File: config.mk
export PLATFORM = ihp-sg13g2
export DESIGN_NAME = crc_bit_sequencer_flat
export DESIGN_NICKNAME = d
export VERILOG_FILES = /design/src/rtl/crc_bit_sequencer_pkg.sv /design/src/rtl/crc_bit_sequencer_if.sv /design/src/rtl/crc_bit_sequencer_frame_counter.sv /design/src/rtl/crc_bit_sequencer.sv /design/src/flat_wrapper.sv
export SDC_FILE = /design/constraint.sdc
export NUM_CORES = 1
export LEC_CHECK = 0
export BUFFER_PORTS_ARGS = -buffer_cell sg13g2_buf_2
export CORE_UTILIZATION = 55
export CTS_CLUSTER_DIAMETER = 150
export CTS_CLUSTER_SIZE = 6
export DETAILED_ROUTE_END_ITERATION = 8
export PLACE_DENSITY = 0.86
export SLEW_MARGIN = 20
export SYNTH_ARGS = -nofsm -noshare
export SYNTH_HDL_FRONTEND = slang
export SYNTH_SLANG_ARGS = --single-unit
export TNS_END_PERCENT = 1
File: constraint.sdc
create_clock -name clk -period 1.98 [get_ports clk]
set_clock_uncertainty 0.2 [all_clocks]
set_input_delay 0.198 -clock clk [delete_from_list [all_inputs] [get_ports clk]]
set_output_delay 0.198 -clock clk [all_outputs]
set_load 0.02 [all_outputs]
File: src/rtl/crc_bit_sequencer_pkg.sv
// -----------------------------------------------------------------------------
// crc_pkg
// Shared definitions for the serial CRC slice: sequencer state encoding and
// default widths used by the bit sequencer, frame counter and LFSR datapath.
// -----------------------------------------------------------------------------
package crc_pkg;

    // Default width of the bit counter / frame length field.
    localparam int CNT_W_DEF = 8;
    // Default width of the completed-frame counter.
    localparam int FRM_W_DEF = 4;

    typedef enum logic [1:0] {
        IDLE = 2'd0,
        RUN  = 2'd1,
        DONE = 2'd2
    } state_t;

endpackage : crc_pkg

File: src/rtl/crc_bit_sequencer_if.sv
// -----------------------------------------------------------------------------
// crc_bit_sequencer_if
// Control/status bundle between the frame controller (master) and the bit
// sequencer (slave).
//   master -> slave : start, len, mode_auto, in_valid, abort
//   slave -> master : busy, shift_en, bit_idx, last, done, err_len, frames
// -----------------------------------------------------------------------------
interface crc_bit_sequencer_if
    import crc_pkg::*;
#(
    parameter int CNT_W = CNT_W_DEF,
    parameter int FRM_W = FRM_W_DEF
);

    logic             start;
    logic [CNT_W-1:0] len;
    logic             mode_auto;
    logic             in_valid;
    logic             abort;

    logic             busy;
    logic             shift_en;
    logic [CNT_W-1:0] bit_idx;
    logic             last;
    logic             done;
    logic             err_len;
    logic [FRM_W-1:0] frames;

    modport master (
        output start, len, mode_auto, in_valid, abort,
        input  busy, shift_en, bit_idx, last, done, err_len, frames
    );

    modport slave (
        input  start, len, mode_auto, in_valid, abort,
        output busy, shift_en, bit_idx, last, done, err_len, frames
    );

endinterface : crc_bit_sequencer_if

File: src/rtl/crc_bit_sequencer_frame_counter.sv
// -----------------------------------------------------------------------------
// crc_frame_counter
// FRM_W-wide wrap-around counter of completed frames.
//   clk, reset_n : clock, asynchronous active-low reset (count -> 0)
//   i_clr        : synchronous clear, dominates i_inc
//   i_inc        : increment by one, wraps modulo 2**FRM_W
//   o_count      : current count
// -----------------------------------------------------------------------------
module crc_frame_counter
    import crc_pkg::*;
#(
    parameter int FRM_W = FRM_W_DEF
) (
    input  logic             clk,
    input  logic             reset_n,
    input  logic             i_clr,
    input  logic             i_inc,
    output logic [FRM_W-1:0] o_count
);

    logic [FRM_W-1:0] r_count;

    always_ff @(posedge clk or negedge reset_n) begin
        if (!reset_n) begin
            r_count <= '0;
        end else if (i_clr) begin
            r_count <= '0;
        end else if (i_inc) begin
            r_count <= r_count + FRM_W'(1);   // natural wrap at all-ones
        end
    end

    assign o_count = r_count;

endmodule : crc_frame_counter

File: src/rtl/crc_bit_sequencer.sv
// -----------------------------------------------------------------------------
// crc_bit_sequencer
// Paces a serial CRC engine: counts len data bits per frame, drives the shift
// enable while input bits are valid, pulses done after the last bit, and can
// auto-repeat frames until aborted.
//   clk      : clock
//   reset_n  : asynchronous active-low reset
//   bus      : crc_bit_sequencer_if.slave
//              in : start, len, mode_auto, in_valid, abort
//              out: busy, shift_en, bit_idx, last, done, err_len, frames
// Only shift_en and last are combinational (state, in_valid, bit_idx, len_q);
// every other output is registered, so start never reaches an output in the
// same cycle.
// -----------------------------------------------------------------------------
module crc_bit_sequencer
    import crc_pkg::*;
#(
    parameter int CNT_W = CNT_W_DEF,
    parameter int FRM_W = FRM_W_DEF
) (
    input  logic                clk,
    input  logic                reset_n,
    crc_bit_sequencer_if.slave  bus
);

    state_t           r_state;
    logic [CNT_W-1:0] r_bit_idx;
    logic [CNT_W-1:0] r_len_q;
    logic             r_auto_q;
    logic             r_busy;
    logic             r_done;
    logic             r_err_len;

    logic             w_shift_en;
    logic             w_last;
    logic             w_frame_inc;
    logic [FRM_W-1:0] w_frames;

    // len_q is never 0 while in RUN, so len_q-1 cannot underflow there.
    assign w_shift_en  = (r_state == RUN) && bus.in_valid;
    assign w_last      = w_shift_en && (r_bit_idx == (r_len_q - CNT_W'(1)));
    // A frame only counts if it completes without a simultaneous abort.
    assign w_frame_inc = w_last && !bus.abort;

    always_ff @(posedge clk or negedge reset_n) begin
        if (!reset_n) begin
            r_state   <= IDLE;
            r_bit_idx <= '0;
            r_len_q   <= '0;
            r_auto_q  <= 1'b0;
            r_busy    <= 1'b0;
            r_done    <= 1'b0;
            r_err_len <= 1'b0;
        end else begin
            r_done    <= 1'b0;
            r_err_len <= 1'b0;
            if (bus.abort) begin
                // Abort overrides everything, including a coincident last bit
                // or a start in IDLE.
                r_state   <= IDLE;
                r_bit_idx <= '0;
                r_auto_q  <= 1'b0;
                r_busy    <= 1'b0;
            end else begin
                unique case (r_state)
                    IDLE: begin
                        if (bus.start) begin
                            if (bus.len != '0) begin
                                r_len_q   <= bus.len;
                                r_auto_q  <= bus.mode_auto;
                                r_bit_idx <= '0;
                                r_state   <= RUN;
                                r_busy    <= 1'b1;
                            end else begin
                                r_err_len <= 1'b1;
                            end
                        end
                    end
                    RUN: begin
                        if (w_shift_en) begin
                            if (w_last) begin
                                r_bit_idx <= '0;
                                r_state   <= DONE;
                                r_done    <= 1'b1;
                            end else begin
                                r_bit_idx <= r_bit_idx + CNT_W'(1);
                            end
                        end
                    end
                    DONE: begin
                        // Single bubble cycle; auto mode re-arms with the
                        // length captured at the original start.
                        if (r_auto_q) begin
                            r_state <= RUN;
                        end else begin
                            r_state <= IDLE;
                            r_busy  <= 1'b0;
                        end
                    end
                    default: begin
                        r_state <= IDLE;
                        r_busy  <= 1'b0;
                    end
                endcase
            end
        end
    end

    crc_frame_counter #(
        .FRM_W (FRM_W)
    ) u_frame_counter (
        .clk     (clk),
        .reset_n (reset_n),
        .i_clr   (1'b0),
        .i_inc   (w_frame_inc),
        .o_count (w_frames)
    );

    assign bus.busy     = r_busy;
    assign bus.shift_en = w_shift_en;
    assign bus.bit_idx  = r_bit_idx;
    assign bus.last     = w_last;
    assign bus.done     = r_done;
    assign bus.err_len  = r_err_len;
    assign bus.frames   = w_frames;

endmodule : crc_bit_sequencer

File: src/flat_wrapper.sv
// flat-port wrapper written by rule: the top's interface ports become plain ports
module crc_bit_sequencer_flat import crc_pkg::*;
#(
    parameter int CNT_W = CNT_W_DEF,
    parameter int FRM_W = FRM_W_DEF
)
  (clk, reset_n, bus_start, bus_len, bus_mode_auto, bus_in_valid, bus_abort, bus_busy, bus_shift_en, bus_bit_idx, bus_last, bus_done, bus_err_len, bus_frames);
  crc_bit_sequencer_if #(.CNT_W(CNT_W), .FRM_W(FRM_W)) bus_i ();
  input  logic clk;
  input  logic reset_n;
  input wire logic [$bits(bus_i.start)-1:0] bus_start;
  input wire logic [$bits(bus_i.len)-1:0] bus_len;
  input wire logic [$bits(bus_i.mode_auto)-1:0] bus_mode_auto;
  input wire logic [$bits(bus_i.in_valid)-1:0] bus_in_valid;
  input wire logic [$bits(bus_i.abort)-1:0] bus_abort;
  output wire logic [$bits(bus_i.busy)-1:0] bus_busy;
  output wire logic [$bits(bus_i.shift_en)-1:0] bus_shift_en;
  output wire logic [$bits(bus_i.bit_idx)-1:0] bus_bit_idx;
  output wire logic [$bits(bus_i.last)-1:0] bus_last;
  output wire logic [$bits(bus_i.done)-1:0] bus_done;
  output wire logic [$bits(bus_i.err_len)-1:0] bus_err_len;
  output wire logic [$bits(bus_i.frames)-1:0] bus_frames;
  assign bus_i.start = bus_start;
  assign bus_i.len = bus_len;
  assign bus_i.mode_auto = bus_mode_auto;
  assign bus_i.in_valid = bus_in_valid;
  assign bus_i.abort = bus_abort;
  assign bus_busy = bus_i.busy;
  assign bus_shift_en = bus_i.shift_en;
  assign bus_bit_idx = bus_i.bit_idx;
  assign bus_last = bus_i.last;
  assign bus_done = bus_i.done;
  assign bus_err_len = bus_i.err_len;
  assign bus_frames = bus_i.frames;
  crc_bit_sequencer #(.CNT_W(CNT_W), .FRM_W(FRM_W)) u_core (.clk(clk), .reset_n(reset_n), .bus(bus_i));
endmodule
Word level (Yosys, flattened, before mapping)
Index checks and enable logic that the tools add are counted.
Widths: inputs -> output; s select.

word-level totals
  register bits after elaboration = 26
  input port bits = 14
  output and inout port bits = 17
  logic and storage cells = 66

cells by class
  add/sub/neg operators = 3
  equal/unequal tests = 9
  muxes and demuxes = 30
  bitwise logic cells = 1
  reduce and logical (&&, ||, !) cells = 15

operators with widths
  kind                 number
  $mux 8               5
  $mux 1               17
  $pmux 8 s2           1
  $reduce_and 4->1     4
  $mux 2               5
  $ne 3x2->1 const B   3
  $add 8x1->8 const B  1
  $eq 8x8->1           1
  $reduce_bool 8->1    1
  $sub 8x1->8 const B  1
  $ne 3x3->1 const B   2
  $pmux 2 s3           1
  $reduce_bool 2->1    3
  $add 4x1->4 const B  1
  $logic_and 1x1->1    3
  $pmux 1 s3           1
  $reduce_and 3->1     1
  $reduce_bool 3->1    1
  $eq 2x1->1 const B   1
  $eq 2x2->1 const B   1
  $logic_not 2->1      1
  $ne 2x2->1 const B   1
  $logic_not 1->1      1
  $not 1->1            1

Logic depth before layout (Yosys ltp)
Gate-level depths: netlist (run 1).

  word-level depth = 7
  mapped depth = 9
  gate-level depth less buffers = 6

Hierarchy
Synthesis (run 1) repeated with hierarchy kept, for this count alone.

unflattened totals
  cell total of the unflattened synthesis = 136
  area, all modules = 2541.9 um^2

modules (own cells, without submodules)
  module             instances  cells each  area each (um^2)  seq. area each (um^2)
  crc_bit_sequencer  1          121         2231.7            1077.8
  crc_frame_counter  1          15          310.3             196.0

Worst setup path after synthesis (run 1)
OpenSTA, ideal clock, no wires.

  kind = register to register
  from = register u_core.r_bit_idx[3], in the netlist u_core.bus.bit_idx[3]
  to = register u_core.u_frame_counter.r_count[3], in the netlist u_core.u_frame_counter.o_count[3]
  library setup time = 0.125 ns
  data arrival time = 1.124 ns
  data required time = 1.655 ns
  path slack = 0.532 ns
  cell stages (with the launch flop) = 8
  buffers on the path = 1
  clock period less this slack = 1.448 ns
  path through = dfrbpq_1 > xnor2_1 > mux2_1 > o21ai_1 > nand4_1 > buf_4 > nor4_2 > xor2_1

between the ends
  cells in the longest elaborated chain, start to end = 3

ends and longest elaborated chain
  what                      RTL line                               source
  start: declaration        crc_bit_sequencer.sv:27                logic [CNT_W-1:0] r_bit_idx;
  start signal: assignment  crc_bit_sequencer.sv:86                r_bit_idx <= r_bit_idx + CNT_W'(1);
  $eq 8x8->1                crc_bit_sequencer.sv:41                assign w_last = w_shift_en && (r_bit_idx == (r_len_q - CNT_W'(1)));
  $logic_and 1x1->1         crc_bit_sequencer.sv:41
  $logic_and 1x1->1         crc_bit_sequencer.sv:43                assign w_frame_inc = w_last && !bus.abort;
  end signal: assignment    crc_bit_sequencer_frame_counter.sv:29  r_count <= r_count + FRM_W'(1);
  end: declaration          crc_bit_sequencer_frame_counter.sv:21  logic [FRM_W-1:0] r_count;

No other way between the ends.
A chain may end at the register's enable or synchronous reset.

Worst setup path after layout (run 1)
  from = register u_core.r_len_q[0]
  to = output bus_last

between the ends
  cells in the longest elaborated chain, start to end = 3

ends and longest elaborated chain
  what                      RTL line                 source
  start: declaration        crc_bit_sequencer.sv:28  logic [CNT_W-1:0] r_len_q;
  start signal: assignment  crc_bit_sequencer.sv:69  r_len_q <= bus.len;
  $sub 8x1->8               crc_bit_sequencer.sv:41
  $eq 8x8->1                crc_bit_sequencer.sv:41
  $logic_and 1x1->1         crc_bit_sequencer.sv:41
  end: declaration          flat_wrapper.sv:19       output wire logic [$bits(bus_i.last)-1:0] bus_last;

No other way between the ends.

==> qor.csv, run 1 <==
stage;metric;value;unit
logic_synthesis;Post-Syn Instances;141;
grt;total global-route track usage;6.02;%
floorplan;Horiz. Die Dim;103;um
final_layout;area of all placed cells without fillers;3110;sq um
detailed_routing;via count;1073;
flow_run;total of max-cap violations;0;
logic_synthesis;#FFs+latches synth;26;
logic_synthesis;post-synth cell types;31;
detailed_routing;Metal2 routed wirelength after detailed routing;2450;um
cts;CTS tree;done;
hold_path;worst min path class;register to register;
logic_synthesis;Post-Syn Area per Cell;18.3;sq um
floorplan;number of top-level design ports;31;
floorplan;Floorplan Core Area;4380;sq um
power_and_ir_drop;areal power density over the cells;360;nW/um^2
logic_synthesis;fraction of post-synthesis cell area in the top cell type by area;49.4;%
placement;hpwl dp;3220;um
grt;via count of the first global-routing pass;1096;
cts;# resized after CTS;0;
cts;clk sink count;26;
critical_path;R2R depth;7;
detailed_routing;DRC violation count after routing;0;
final_layout;ant diodes;0;
cts;Max H-tree Level;2;
outcome;outcome;finished clean;
cts;Clock transition at path regs;70;ps
logic_synthesis;leading cell type by number of instances after synthesis;dfrbpq_1;
placement;total instance count after detailed placement;172;
placement;number of buffers added on ports;30;
cts;number of setup buffers added after CTS;0;
critical_path;critical-path maximum fanout;7;
grt;largest net degree at the start of global routing;9;
logic_synthesis;Syn Nets;155;
detailed_routing;Highest Signal Layer;Metal4;
final_layout;count of non-filler cells in the finished layout;192;
floorplan;count of standard-cell rows;17;
power_and_ir_drop;Leakage Power;99.8;nW
logic_synthesis;ranking of synthesized cells by area;dfrbpq_1 (49%), mux2_1 (7.7%), xor2_1 (5.6%);
grt;number of antenna violations at the first check in global routing;0;
floorplan;Die ar.;10700;sq um
logic_synthesis;leading post-synthesis cells by instance count;dfrbpq_1 (26), nor2_1 (14), mux2_1 (11);
sta;Period minus WS final;1820;ps
sta;slew margin rel.;85.3;%
logic_synthesis;cell type with the highest aggregate area in the netlist;dfrbpq_1;
power_and_ir_drop;worst supply voltage drop on vdd;2750;uV
critical_path;kind of end point of the critical path;output pin;
sta;number of max-fanout violations in the final report;0;
final_layout;layout cell share with drive strength beyond 1;22.9;%
sta;Setup Total Neg Slack;0;ps
critical_path;startpoint of the most critical register-to-register path;u_core.r_len_q[0];
detailed_routing;wire length on Metal4;51;um
logic_synthesis;sequential-to-total area share from yosys stat;49.4;%
detailed_routing;count of nets left with antenna violations after detail routing;0;
floorplan;Die H;103;um
cts;clock tree buffer depth;2;
floorplan;tapcell count;0;
critical_path;nature of the critical path startpoint;register;
grt;wire length of the first global-routing pass;6930;um
detailed_routing;wire length on Metal3;1670;um
sta;Setup violations, final;0;
sta;Peak Freq;551;MHz
placement;Post-Place Cell Area;2840;sq um
final_layout;area growth from synthesis to layout;20.7;%
sta;post-layout worst setup margin;164;ps
logic_synthesis;top flip-flop cell by instance count after synthesis;dfrbpq_1;
critical_path;termination of the worst setup path;bus_last;
final_layout;Nets;206;
final_layout;Layout fillers;199;
placement;Setup Slack @ Placement;352;ps
critical_path;critical path data required time;1580;ps
critical_path;type of the setup path with the least slack;register to output pin;
logic_synthesis;YS warnings;1;
detailed_routing;Vias/cell;5.59;
sta;final slew viol count;0;
critical_path;r2r setup slk;350;ps
sta;slew of the pin with the lowest slew margin;368;ps
grt;remaining global-route overflow;0;
sta;RSZ-0062 raised after global routing;no;
final_layout;sequential cell area in the final layout;1270;sq um
critical_path;Worst R2R End;u_core.u_frame_counter.o_count[2];
floorplan;initial core utilization;58.8;%
detailed_routing;Total Wirelength;4170;um
detailed_routing;Iteration-0 DRC Markers;54;
final_layout;final core utilization;71.0;%
sta;final hold vios;0;
cts;number of buffers added by the clock tree synthesis step;5;
sta;period utilization;91.7;%
placement;routability congestion estimate from global placement;0.505;
detailed_routing;drt wl/cell;21.7;um
logic_synthesis;total standard cell area after synthesis;2580;sq um
critical_path;CP Data Arrival Time;1420;ps
final_layout;multi-input logic area;1210;sq um
detailed_routing;1st-pass router iterations;4;
cts;Clk Tree Root Cell;buf_2;
critical_path;first element of the critical path;u_core.r_len_q[0];
cts;source-to-sink clock delay at the later pin of the worst-skew pair;200;ps
-- worst max-delay path, cell delays in order, from the launching register on --
cell and delay (ps):
dfrbpq_1 230, nor4_2 200, nor2b_2 160, xnor2_1 90, nand4_1 150, buf_1 180
nor2_1 90, buf_2 110
-- where the power goes --
group | switching (mW) | total (mW) | internal, mW
clock network | 0.0996 | 0.153 | 0.0537
logic | 0.0795 | 0.177 | 0.0972
registers | 0.0317 | 0.788 | 0.756
total | 0.211 | 1.12 | 0.907
-- cell type report --
cell class	instances	share of cell area [%]
clock inverter	2	0.350
clock buffer	5	1.46
sequential	26	41.0
inverter	7	1.23
timing repair buffer	50	17.2
multi-input combinational	102	38.8
-- registers in the layout, summed over array words and instances, names as in the netlist --
signal / flops
u_core.bus.bit_idx: 8
u_core.bus.busy: 1
u_core.bus.done: 1
u_core.bus.err_len: 1
u_core.r_auto_q: 1
u_core.r_len_q: 8
u_core.r_state: 2
u_core.u_frame_counter.o_count: 4
-- logic make-up (layout without fill, tap and decap cells) --
group / count (synthesis) / in the layout / share of synthesized area, %
compound gates: 13 / 13 / 4.93
mux: 12 / 12 / 8.52
simple gates: 59 / 59 / 23.2
flops: 26 / 26 / 49.4
xor+xnor: 18 / 18 / 10.1
buf+inv: 13 / 64 / 3.73
-- routing by layer --
metal	track usage [%]	vias to the layer above
Metal5	0	-
Metal4	0	0
Metal3	8.69	13
Metal2	16.4	457
Metal1	-	603
-- timing repair --
action                                 CTS  global route
setup endpoints to repair                0             0
hold buffers                            13             0
endpoints found under the hold margin   16             0
-- metrics by stage --
stage | hold WS (ps) | total power, mW
finish | 82.0 | 1.12
global route | 92.3 | 1.16
CTS | 85.5 | 1.12
detailed placement | 66.9 | 0.964
global placement | 65.9 | 0.957
floorplan | 82.0 | 0.918
-- worst min-delay path by stage --
| stage | endpoint | start | slack [ps] | cells past startpoint |
|---|---|---|---|---|
| after floorplan | u_core.r_auto_q | u_core.r_auto_q | 80 | 2 |
| after global placement | u_core.u_frame_counter.o_count[3] | u_core.u_frame_counter.o_count[3] | 70 | 1 |
| after detailed placement | u_core.u_frame_counter.o_count[3] | u_core.u_frame_counter.o_count[3] | 70 | 1 |
| after CTS | u_core.u_frame_counter.o_count[3] | u_core.u_frame_counter.o_count[3] | 90 | 1 |
| after global routing | u_core.u_frame_counter.o_count[3] | u_core.u_frame_counter.o_count[3] | 90 | 1 |
| final | u_core.u_frame_counter.o_count[3] | u_core.u_frame_counter.o_count[3] | 80 | 1 |
-- cell usage in the layout, fill, tap and decap left out --
cell           count
o21ai_1            7
a22oi_1            1
or2_2              1
buf_2             35
nor4_1             3
or3_1              1
dfrbpq_1          26
a21o_1             2
nand3b_1           1
buf_1              7
xnor2_1            8
and2_1             2
a21oi_1            3
nand4_1            6
dlygate4sd3_1     13
nand2_1            6
nor3_1             2
nor2_1            14
nand3_1            4
inv_1              9
nand2b_1           5
nor3_2             1
nor2_2             1
and3_1             3
nor2b_2            1
nor4_2             4
or2_1              1
xor2_1            10
mux2_2             1
nor2b_1            3
mux2_1            11
Power figures use the tool's default switching activity.
==> run 2: changes to the inputs <==
--- a/config.mk
+++ b/config.mk
@@ -11,6 +11,7 @@
 export CTS_CLUSTER_SIZE = 6
 export DETAILED_ROUTE_END_ITERATION = 8
 export PLACE_DENSITY = 0.86
+export SETUP_SLACK_MARGIN = 0.5
 export SLEW_MARGIN = 20
 export SYNTH_ARGS = -nofsm -noshare
 export SYNTH_HDL_FRONTEND = slang
==> qor.csv, run 2 (same netlist as run 1, synthesis figures left out) <==
stage;metric;value;unit;change
final_layout;Nets;209;;+1.5%
grt;total global-route track usage;5.91;%;-0.12 points
sta;number of max-fanout violations in the final report;0;;unchanged
sta;slew margin rel.;84.8;%;-0.59 points
final_layout;commonest cells after routing, fill and taps aside;buf_2 (36), dfrbpq_1 (21), nor2_1 (13), dlygate4sd3_1 (13), mux2_1 (11);;
floorplan;Die ar.;10700;sq um;unchanged
sta;post-layout worst setup margin;314;ps;+150 ps
sta;Post-Route Hold Slack;81.9;ps;-0.0668 ps
grt;via count of the first global-routing pass;1097;;+0.091%
final_layout;area growth from synthesis to layout;22.1;%;
critical_path;critical-path maximum fanout;3;;-4
sta;Peak Freq;600;MHz;+9.0%
critical_path;nature of the critical path startpoint;register;;
floorplan;count of standard-cell rows;17;;unchanged
cts;clock tree buffer depth;2;;unchanged
detailed_routing;via count;1107;;+3.2%
cts;Clock transition at path regs;70;ps;about the same
critical_path;CP Data Arrival Time;1270;ps;-150 ps
final_layout;count of non-filler cells in the finished layout;195;;+1.6%
sta;final slew viol count;0;;unchanged
placement;total instance count after detailed placement;172;;unchanged
placement;routability congestion estimate from global placement;0.505;;unchanged
final_layout;final core utilization;71.8;%;+0.83 points
power_and_ir_drop;worst supply voltage drop on vdd;3430;uV;+24%
hold_path;worst min path class;register to register;;
sta;Setup violations, final;0;;unchanged
grt;number of antenna violations at the first check in global routing;0;;unchanged
detailed_routing;count of nets left with antenna violations after detail routing;0;;unchanged
floorplan;initial core utilization;58.8;%;unchanged
sta;final hold vios;0;;unchanged
floorplan;tapcell count;0;;unchanged
critical_path;critical path data required time;1580;ps;about the same
grt;remaining global-route overflow;0;;unchanged
power_and_ir_drop;total chip power;1.13;mW;+0.70%
detailed_routing;Iteration-0 DRC Markers;61;;+13%
final_layout;ant diodes;0;;unchanged
sta;Period minus WS final;1670;ps;-150 ps
critical_path;CP max stage delay;210;ps;-20 ps
placement;Setup Slack @ Placement;352;ps;unchanged
cts;Max H-tree Level;2;;unchanged
final_layout;layout cell share with drive strength beyond 1;26.2;%;+3.2 points
sta;RSZ-0062 raised after global routing;yes;;
critical_path;cell type of the slowest stage on the worst timing path;dfrbpq_2;;
power_and_ir_drop;areal power density over the cells;358;nW/um^2;-0.46%
critical_path;Worst Path Buf+Inv;2;;unchanged
final_layout;area of all placed cells without fillers;3150;sq um;+1.2%
cts;CTS tree;done;;
detailed_routing;Vias/cell;5.68;;+1.6%
critical_path;ordered list of cells on the worst path;nor4_2 > nor2b_2 > xnor2_1 > nand4_1 > buf_2 > nor2_2 > buf_2;;
placement;hpwl dp;3220;um;unchanged
sta;Setup Total Neg Slack;0;ps;unchanged
critical_path;kind of end point of the critical path;output pin;;
detailed_routing;DRC violation count after routing;0;;unchanged
placement;number of buffers added on ports;30;;unchanged
floorplan;number of top-level design ports;31;;unchanged
detailed_routing;drt wl/cell;21.2;um;-2.4%
sta;period utilization;84.1;%;-7.6 points
final_layout;most common cell after layout, fill and taps aside;buf_2;;
flow_run;total of max-cap violations;0;;unchanged
final_layout;Layout fillers;197;;-1.0%
power_and_ir_drop;Leakage Power;98.2;nW;-1.6%
outcome;outcome;finished clean;;
grt;largest net degree at the start of global routing;9;;unchanged
floorplan;Floorplan Core Area;4380;sq um;unchanged
critical_path;cell type group with the largest total delay on the critical path;simple AND/OR/NAND/NOR gates;;
floorplan;Die H;103;um;unchanged
floorplan;Horiz. Die Dim;103;um;unchanged
cts;Clk Tree Root Cell;buf_2;;
placement;Post-Place Cell Area;2840;sq um;unchanged
detailed_routing;Total Wirelength;4130;um;-0.84%
critical_path;cell mode on critical path;buf_2;;
sta;slew of the pin with the lowest slew margin;382;ps;+14.8 ps
cts;number of buffers added by the clock tree synthesis step;5;;unchanged
critical_path;type of the setup path with the least slack;register to output pin;;
grt;wire length of the first global-routing pass;6800;um;-2.0%
cts;clk sink count;26;;unchanged
cts;source-to-sink clock delay at the later pin of the worst-skew pair;210;ps;about the same
detailed_routing;1st-pass router iterations;4;;unchanged
[run 2: cell count changes in the layout (fill, tap and decap cells not counted), sizes merged]
cell | previous run | this run
buf | 42 | 45
[run 2: power breakdown]
group          switching (mW)  internal [mW]
combinational          0.0827         0.0999
clock                   0.100         0.0537
sequential             0.0297          0.760
[run 2: routing by layer]
metal / track usage [%] / wire length (um) / up-vias
Metal1: - / - / 611
Metal4: 0 / 74 / 0
Metal2: 15.7 / 2320 / 475
Metal3: 8.86 / 1730 / 21
Metal5: 0 / 0 / -
[run 2: worst paths after layout]
path                       cells after the start                               from  slack, ps                                 to
min                                            1  u_core.u_frame_counter.o_count[3]         80  u_core.u_frame_counter.o_count[3]
min reg2reg                                    1  u_core.u_frame_counter.o_count[3]         80  u_core.u_frame_counter.o_count[3]
max reg2reg                                    8                  u_core.r_len_q[3]        320  u_core.u_frame_counter.o_count[2]
max in group asynchronous                      4                            reset_n        700  u_core.u_frame_counter.o_count[2]
max                                            7                  u_core.r_len_q[3]        310                           bus_last
min in group asynchronous                      2                            reset_n        360                  u_core.r_len_q[3]
[run 2: what timing repair did]
action	CTS	global route
setup endpoints to repair	14	16
hold buffers	13	0
pin swaps	2	1
setup buffers	3	0
resized for setup	7	0
endpoints found under the hold margin	16	0
[run 2: worst register-to-register path, stage delays in order, from the launching register on]
cell	delay [ps]
dfrbpq_2	210
nor4_2	190
nor2b_2	160
xnor2_1	90
nand4_1	140
buf_2	120
buf_1	140
nor4_2	170
xor2_1	120
[run 2: layout make-up]
class / count / area [sq um] / share of cell area (%)
multi-input combinational: 102 / 1210 / 38.5
sequential: 26 / 1280 / 40.8
inverter: 7 / 38.1 / 1.21
clock buffer: 5 / 45.4 / 1.44
timing repair buffer: 53 / 559 / 17.8
clock inverter: 2 / 10.9 / 0.346
==> run 3: changes to the inputs <==
--- a/config.mk
+++ b/config.mk
@@ -6,11 +6,11 @@
 export NUM_CORES = 1
 export LEC_CHECK = 0
 export BUFFER_PORTS_ARGS = -buffer_cell sg13g2_buf_2
-export CORE_UTILIZATION = 55
+export CORE_UTILIZATION = 49
 export CTS_CLUSTER_DIAMETER = 150
 export CTS_CLUSTER_SIZE = 6
 export DETAILED_ROUTE_END_ITERATION = 8
-export PLACE_DENSITY = 0.86
+export PLACE_DENSITY = 0.81
 export SETUP_SLACK_MARGIN = 0.5
 export SLEW_MARGIN = 20
 export SYNTH_ARGS = -nofsm -noshare
==> constraint.sdc (replaced) <==
create_clock -name clk -period 1.5 [get_ports clk]
set_clock_uncertainty 0.2 [all_clocks]
set_input_delay 0.15 -clock clk [delete_from_list [all_inputs] [get_ports clk]]
set_output_delay 0.15 -clock clk [all_outputs]
set_load 0.02 [all_outputs]
==> qor.csv, run 3 (same netlist as run 1, synthesis figures left out) <==
stage;metric;value;unit;change
cts;Max H-tree Level;2;;unchanged
sta;final hold vios;0;;unchanged
placement;Post-Place Cell Area;2920;sq um;+2.7%
grt;remaining global-route overflow;0;;unchanged
critical_path;Worst Path Buf+Inv;3;;+1
floorplan;Floorplan Core Area;4900;sq um;+12%
power_and_ir_drop;worst supply voltage drop on vdd;3640;uV;+6.2%
power_and_ir_drop;combinational cell fraction of total power;19.6;%;+3.4 points
detailed_routing;Vias/cell;5.96;;+4.9%
floorplan;tapcell count;0;;unchanged
power_and_ir_drop;switching pwr;0.341;mW;+60%
final_layout;Layout fillers;216;;+9.6%
sta;Period minus WS final;1640;ps;
sta;Peak Freq;609;MHz;
sta;number of max-fanout violations in the final report;0;;unchanged
sta;Setup violations, final;13;;+13
placement;routability congestion estimate from global placement;0.510;;+1.1%
detailed_routing;Metal2 routed wirelength after detailed routing;2930;um;+26%
critical_path;CP Data Arrival Time;1520;ps;+250 ps
floorplan;initial core utilization;52.6;%;-6.2 points
critical_path;type of the setup path with the least slack;primary input to register;;
final_layout;ant diodes;0;;unchanged
critical_path;critical-path maximum fanout;8;;+5
cts;Clock transition at path regs;50;ps;-20 ps
sta;slew margin rel.;90.2;%;+5.4 points
outcome;outcome;complete, but fails checks;;
sta;final slew viol count;0;;unchanged
floorplan;count of standard-cell rows;18;;+1
placement;hpwl dp;3750;um;+16%
power_and_ir_drop;Int Pwr;1.33;mW;+45%
detailed_routing;Iteration-0 DRC Markers;105;;+72%
final_layout;most common cell after layout, fill and taps aside;buf_2;;
detailed_routing;wire length on Metal3;2270;um;+31%
final_layout;area growth from synthesis to layout;38.3;%;
floorplan;number of top-level design ports;31;;unchanged
detailed_routing;DRC violation count after routing;0;;unchanged
cts;number of buffers added by the clock tree synthesis step;5;;unchanged
sta;slew of the pin with the lowest slew margin;246;ps;-136 ps
floorplan;Die H;108;um;+3.9%
detailed_routing;1st-pass router iterations;4;;unchanged
grt;largest net degree at the start of global routing;9;;unchanged
detailed_routing;via count;1239;;+12%
detailed_routing;count of nets left with antenna violations after detail routing;0;;unchanged
grt;number of antenna violations at the first check in global routing;0;;unchanged
critical_path;cell type of the slowest stage on the worst timing path;dlygate4sd3_1;;
critical_path;nature of the critical path startpoint;primary input;;
cts;clock tree buffer depth;2;;unchanged
outcome;failing checks;setup timing;;
power_and_ir_drop;areal power density over the cells;468;nW/um^2;+31%
final_layout;layout cell share with drive strength beyond 1;34.6;%;+8.5 points
power_and_ir_drop;part of the power in registers;63.1;%;-7.0 points
sta;period utilization;109;%;
hold_path;worst min path class;primary input to register;;
detailed_routing;Total Wirelength;5370;um;+30%
flow_run;total of max-cap violations;0;;unchanged
placement;number of buffers added on ports;30;;unchanged
power_and_ir_drop;total chip power;1.67;mW;+48%
grt;total global-route track usage;6.39;%;+0.48 points
cts;source-to-sink clock delay at the later pin of the worst-skew pair;200;ps;about the same
critical_path;kind of end point of the critical path;register;;
critical_path;cell type group with the largest total delay on the critical path;buffers and inverters;;
floorplan;Horiz. Die Dim;108;um;+3.9%
final_layout;Nets;222;;+6.2%
power_and_ir_drop;clock power share;17.3;%;+3.6 points
final_layout;commonest cells after routing, fill and taps aside;buf_2 (30), dfrbpq_1 (16), nor2_1 (13);;
detailed_routing;drt wl/cell;25.8;um;+22%
cts;Clk Tree Root Cell;buf_4;;
final_layout;area of all placed cells without fillers;3560;sq um;+13%
power_and_ir_drop;Leakage Power;114;nW;+16%
cts;CTS tree;done;;
power_and_ir_drop;Net Sw Frac;20.4;%;+1.5 points
grt;via count of the first global-routing pass;1195;;+8.9%
critical_path;critical path data required time;1380;ps;-200 ps
sta;post-layout worst setup margin;-142;ps;-457 ps
placement;Setup Slack @ Placement;-58.4;ps;-411 ps
grt;wire length of the first global-routing pass;7880;um;+16%
critical_path;CP max stage delay;390;ps;+180 ps
floorplan;Die ar.;11600;sq um;+8.0%
cts;clk sink count;26;;unchanged
detailed_routing;wire length on Metal4;170;um;+130%
critical_path;ordered list of cells on the worst path;buf_2 > dlygate4sd3_1 > nor4_2 > a21o_1 > o21ai_1 > buf_4 > nand4_1 > xor2_1 > nor2_1;;
sta;RSZ-0062 raised after global routing;yes;;
[run 3: cell count changes in the layout (fill, tap and decap cells not counted), moves of 2 or more]
cell / delta
buf_1: +3
buf_16: +4
buf_2: -6
buf_4: +7
buf_8: +7
dfrbpq_1: -5
dfrbpq_2: +5
dlygate4sd3_1: -2
nor4_1: -2
nor4_2: +2
[run 3: cell type report]
class | count | area [sq um] | area share, %
flip-flops and latches | 26 | 1290 | 36.3
multi-input cells | 102 | 1230 | 34.6
repair buffers | 66 | 914 | 25.7
clock buffers | 5 | 72.6 | 2.04
inverters | 7 | 39.9 | 1.12
clock inverters | 2 | 10.9 | 0.305
[run 3: layer usage]
metal | share of wire (%) | up-vias | global-route usage [%]
Metal1 | - | 642 | -
Metal2 | 55 | 564 | 17.0
Metal3 | 42 | 33 | 9.47
Metal4 | 3.2 | 0 | 0
Metal5 | 0 | - | 0
[run 3: repair_timing]
item / CTS / global route
setup endpoints to repair: 30 / 32
hold buffers: 5 / 7
setup buffers: 8 / 1
endpoints found under the hold margin: 15 / 8
gates resized for setup: 16 / 21
pin swaps: 14 / 11
[run 3: path summary, 6_finish.rpt]
check | start | endpoint | slack, ps | depth (start not counted)
setup / recovery | bus_len[7] | u_core.bus.bit_idx[3] | -140 | 9
hold / removal | bus_len[5] | u_core.r_len_q[5] | 3 | 3
setup reg to reg | u_core.r_len_q[0] | u_core.bus.bit_idx[3] | -120 | 10
hold reg to reg | u_core.u_frame_counter.o_count[3] | u_core.u_frame_counter.o_count[3] | 90 | 1
max in group asynchronous | reset_n | u_core.r_state[1] | 640 | 2
min in group asynchronous | reset_n | u_core.u_frame_counter.o_count[3] | 110 | 2
[run 3: per-stage QoR]
stage	cells	setup TNS, ps	hold slack [ps]	util [%]
global route	208	-3040	3.41	72.7
detailed placement	180	-82.6	70.4	59.6
floorplan	141	0	47.0	-
CTS	200	-792	-56.0	65.9
global placement	180	-2.16	68.8	59.6
finish	208	-1400	3.14	72.7
[run 3: worst min-delay path: cells and delay by family]
kind                   cells  cell delay (ps)
buffers and inverters      2              110
muxes                      1               90
[run 3: power groups by stage]
| stage | clock [mW] | combinational [mW] | sequential (mW) |
|---|---|---|---|
| floorplan | 0 | 0.162 | 1.06 |
| finish | 0.288 | 0.327 | 1.05 |
| global placement | 0 | 0.229 | 1.05 |
| detailed placement | 0 | 0.235 | 1.06 |
| global route | 0.314 | 0.351 | 1.06 |
| CTS | 0.289 | 0.269 | 1.05 |
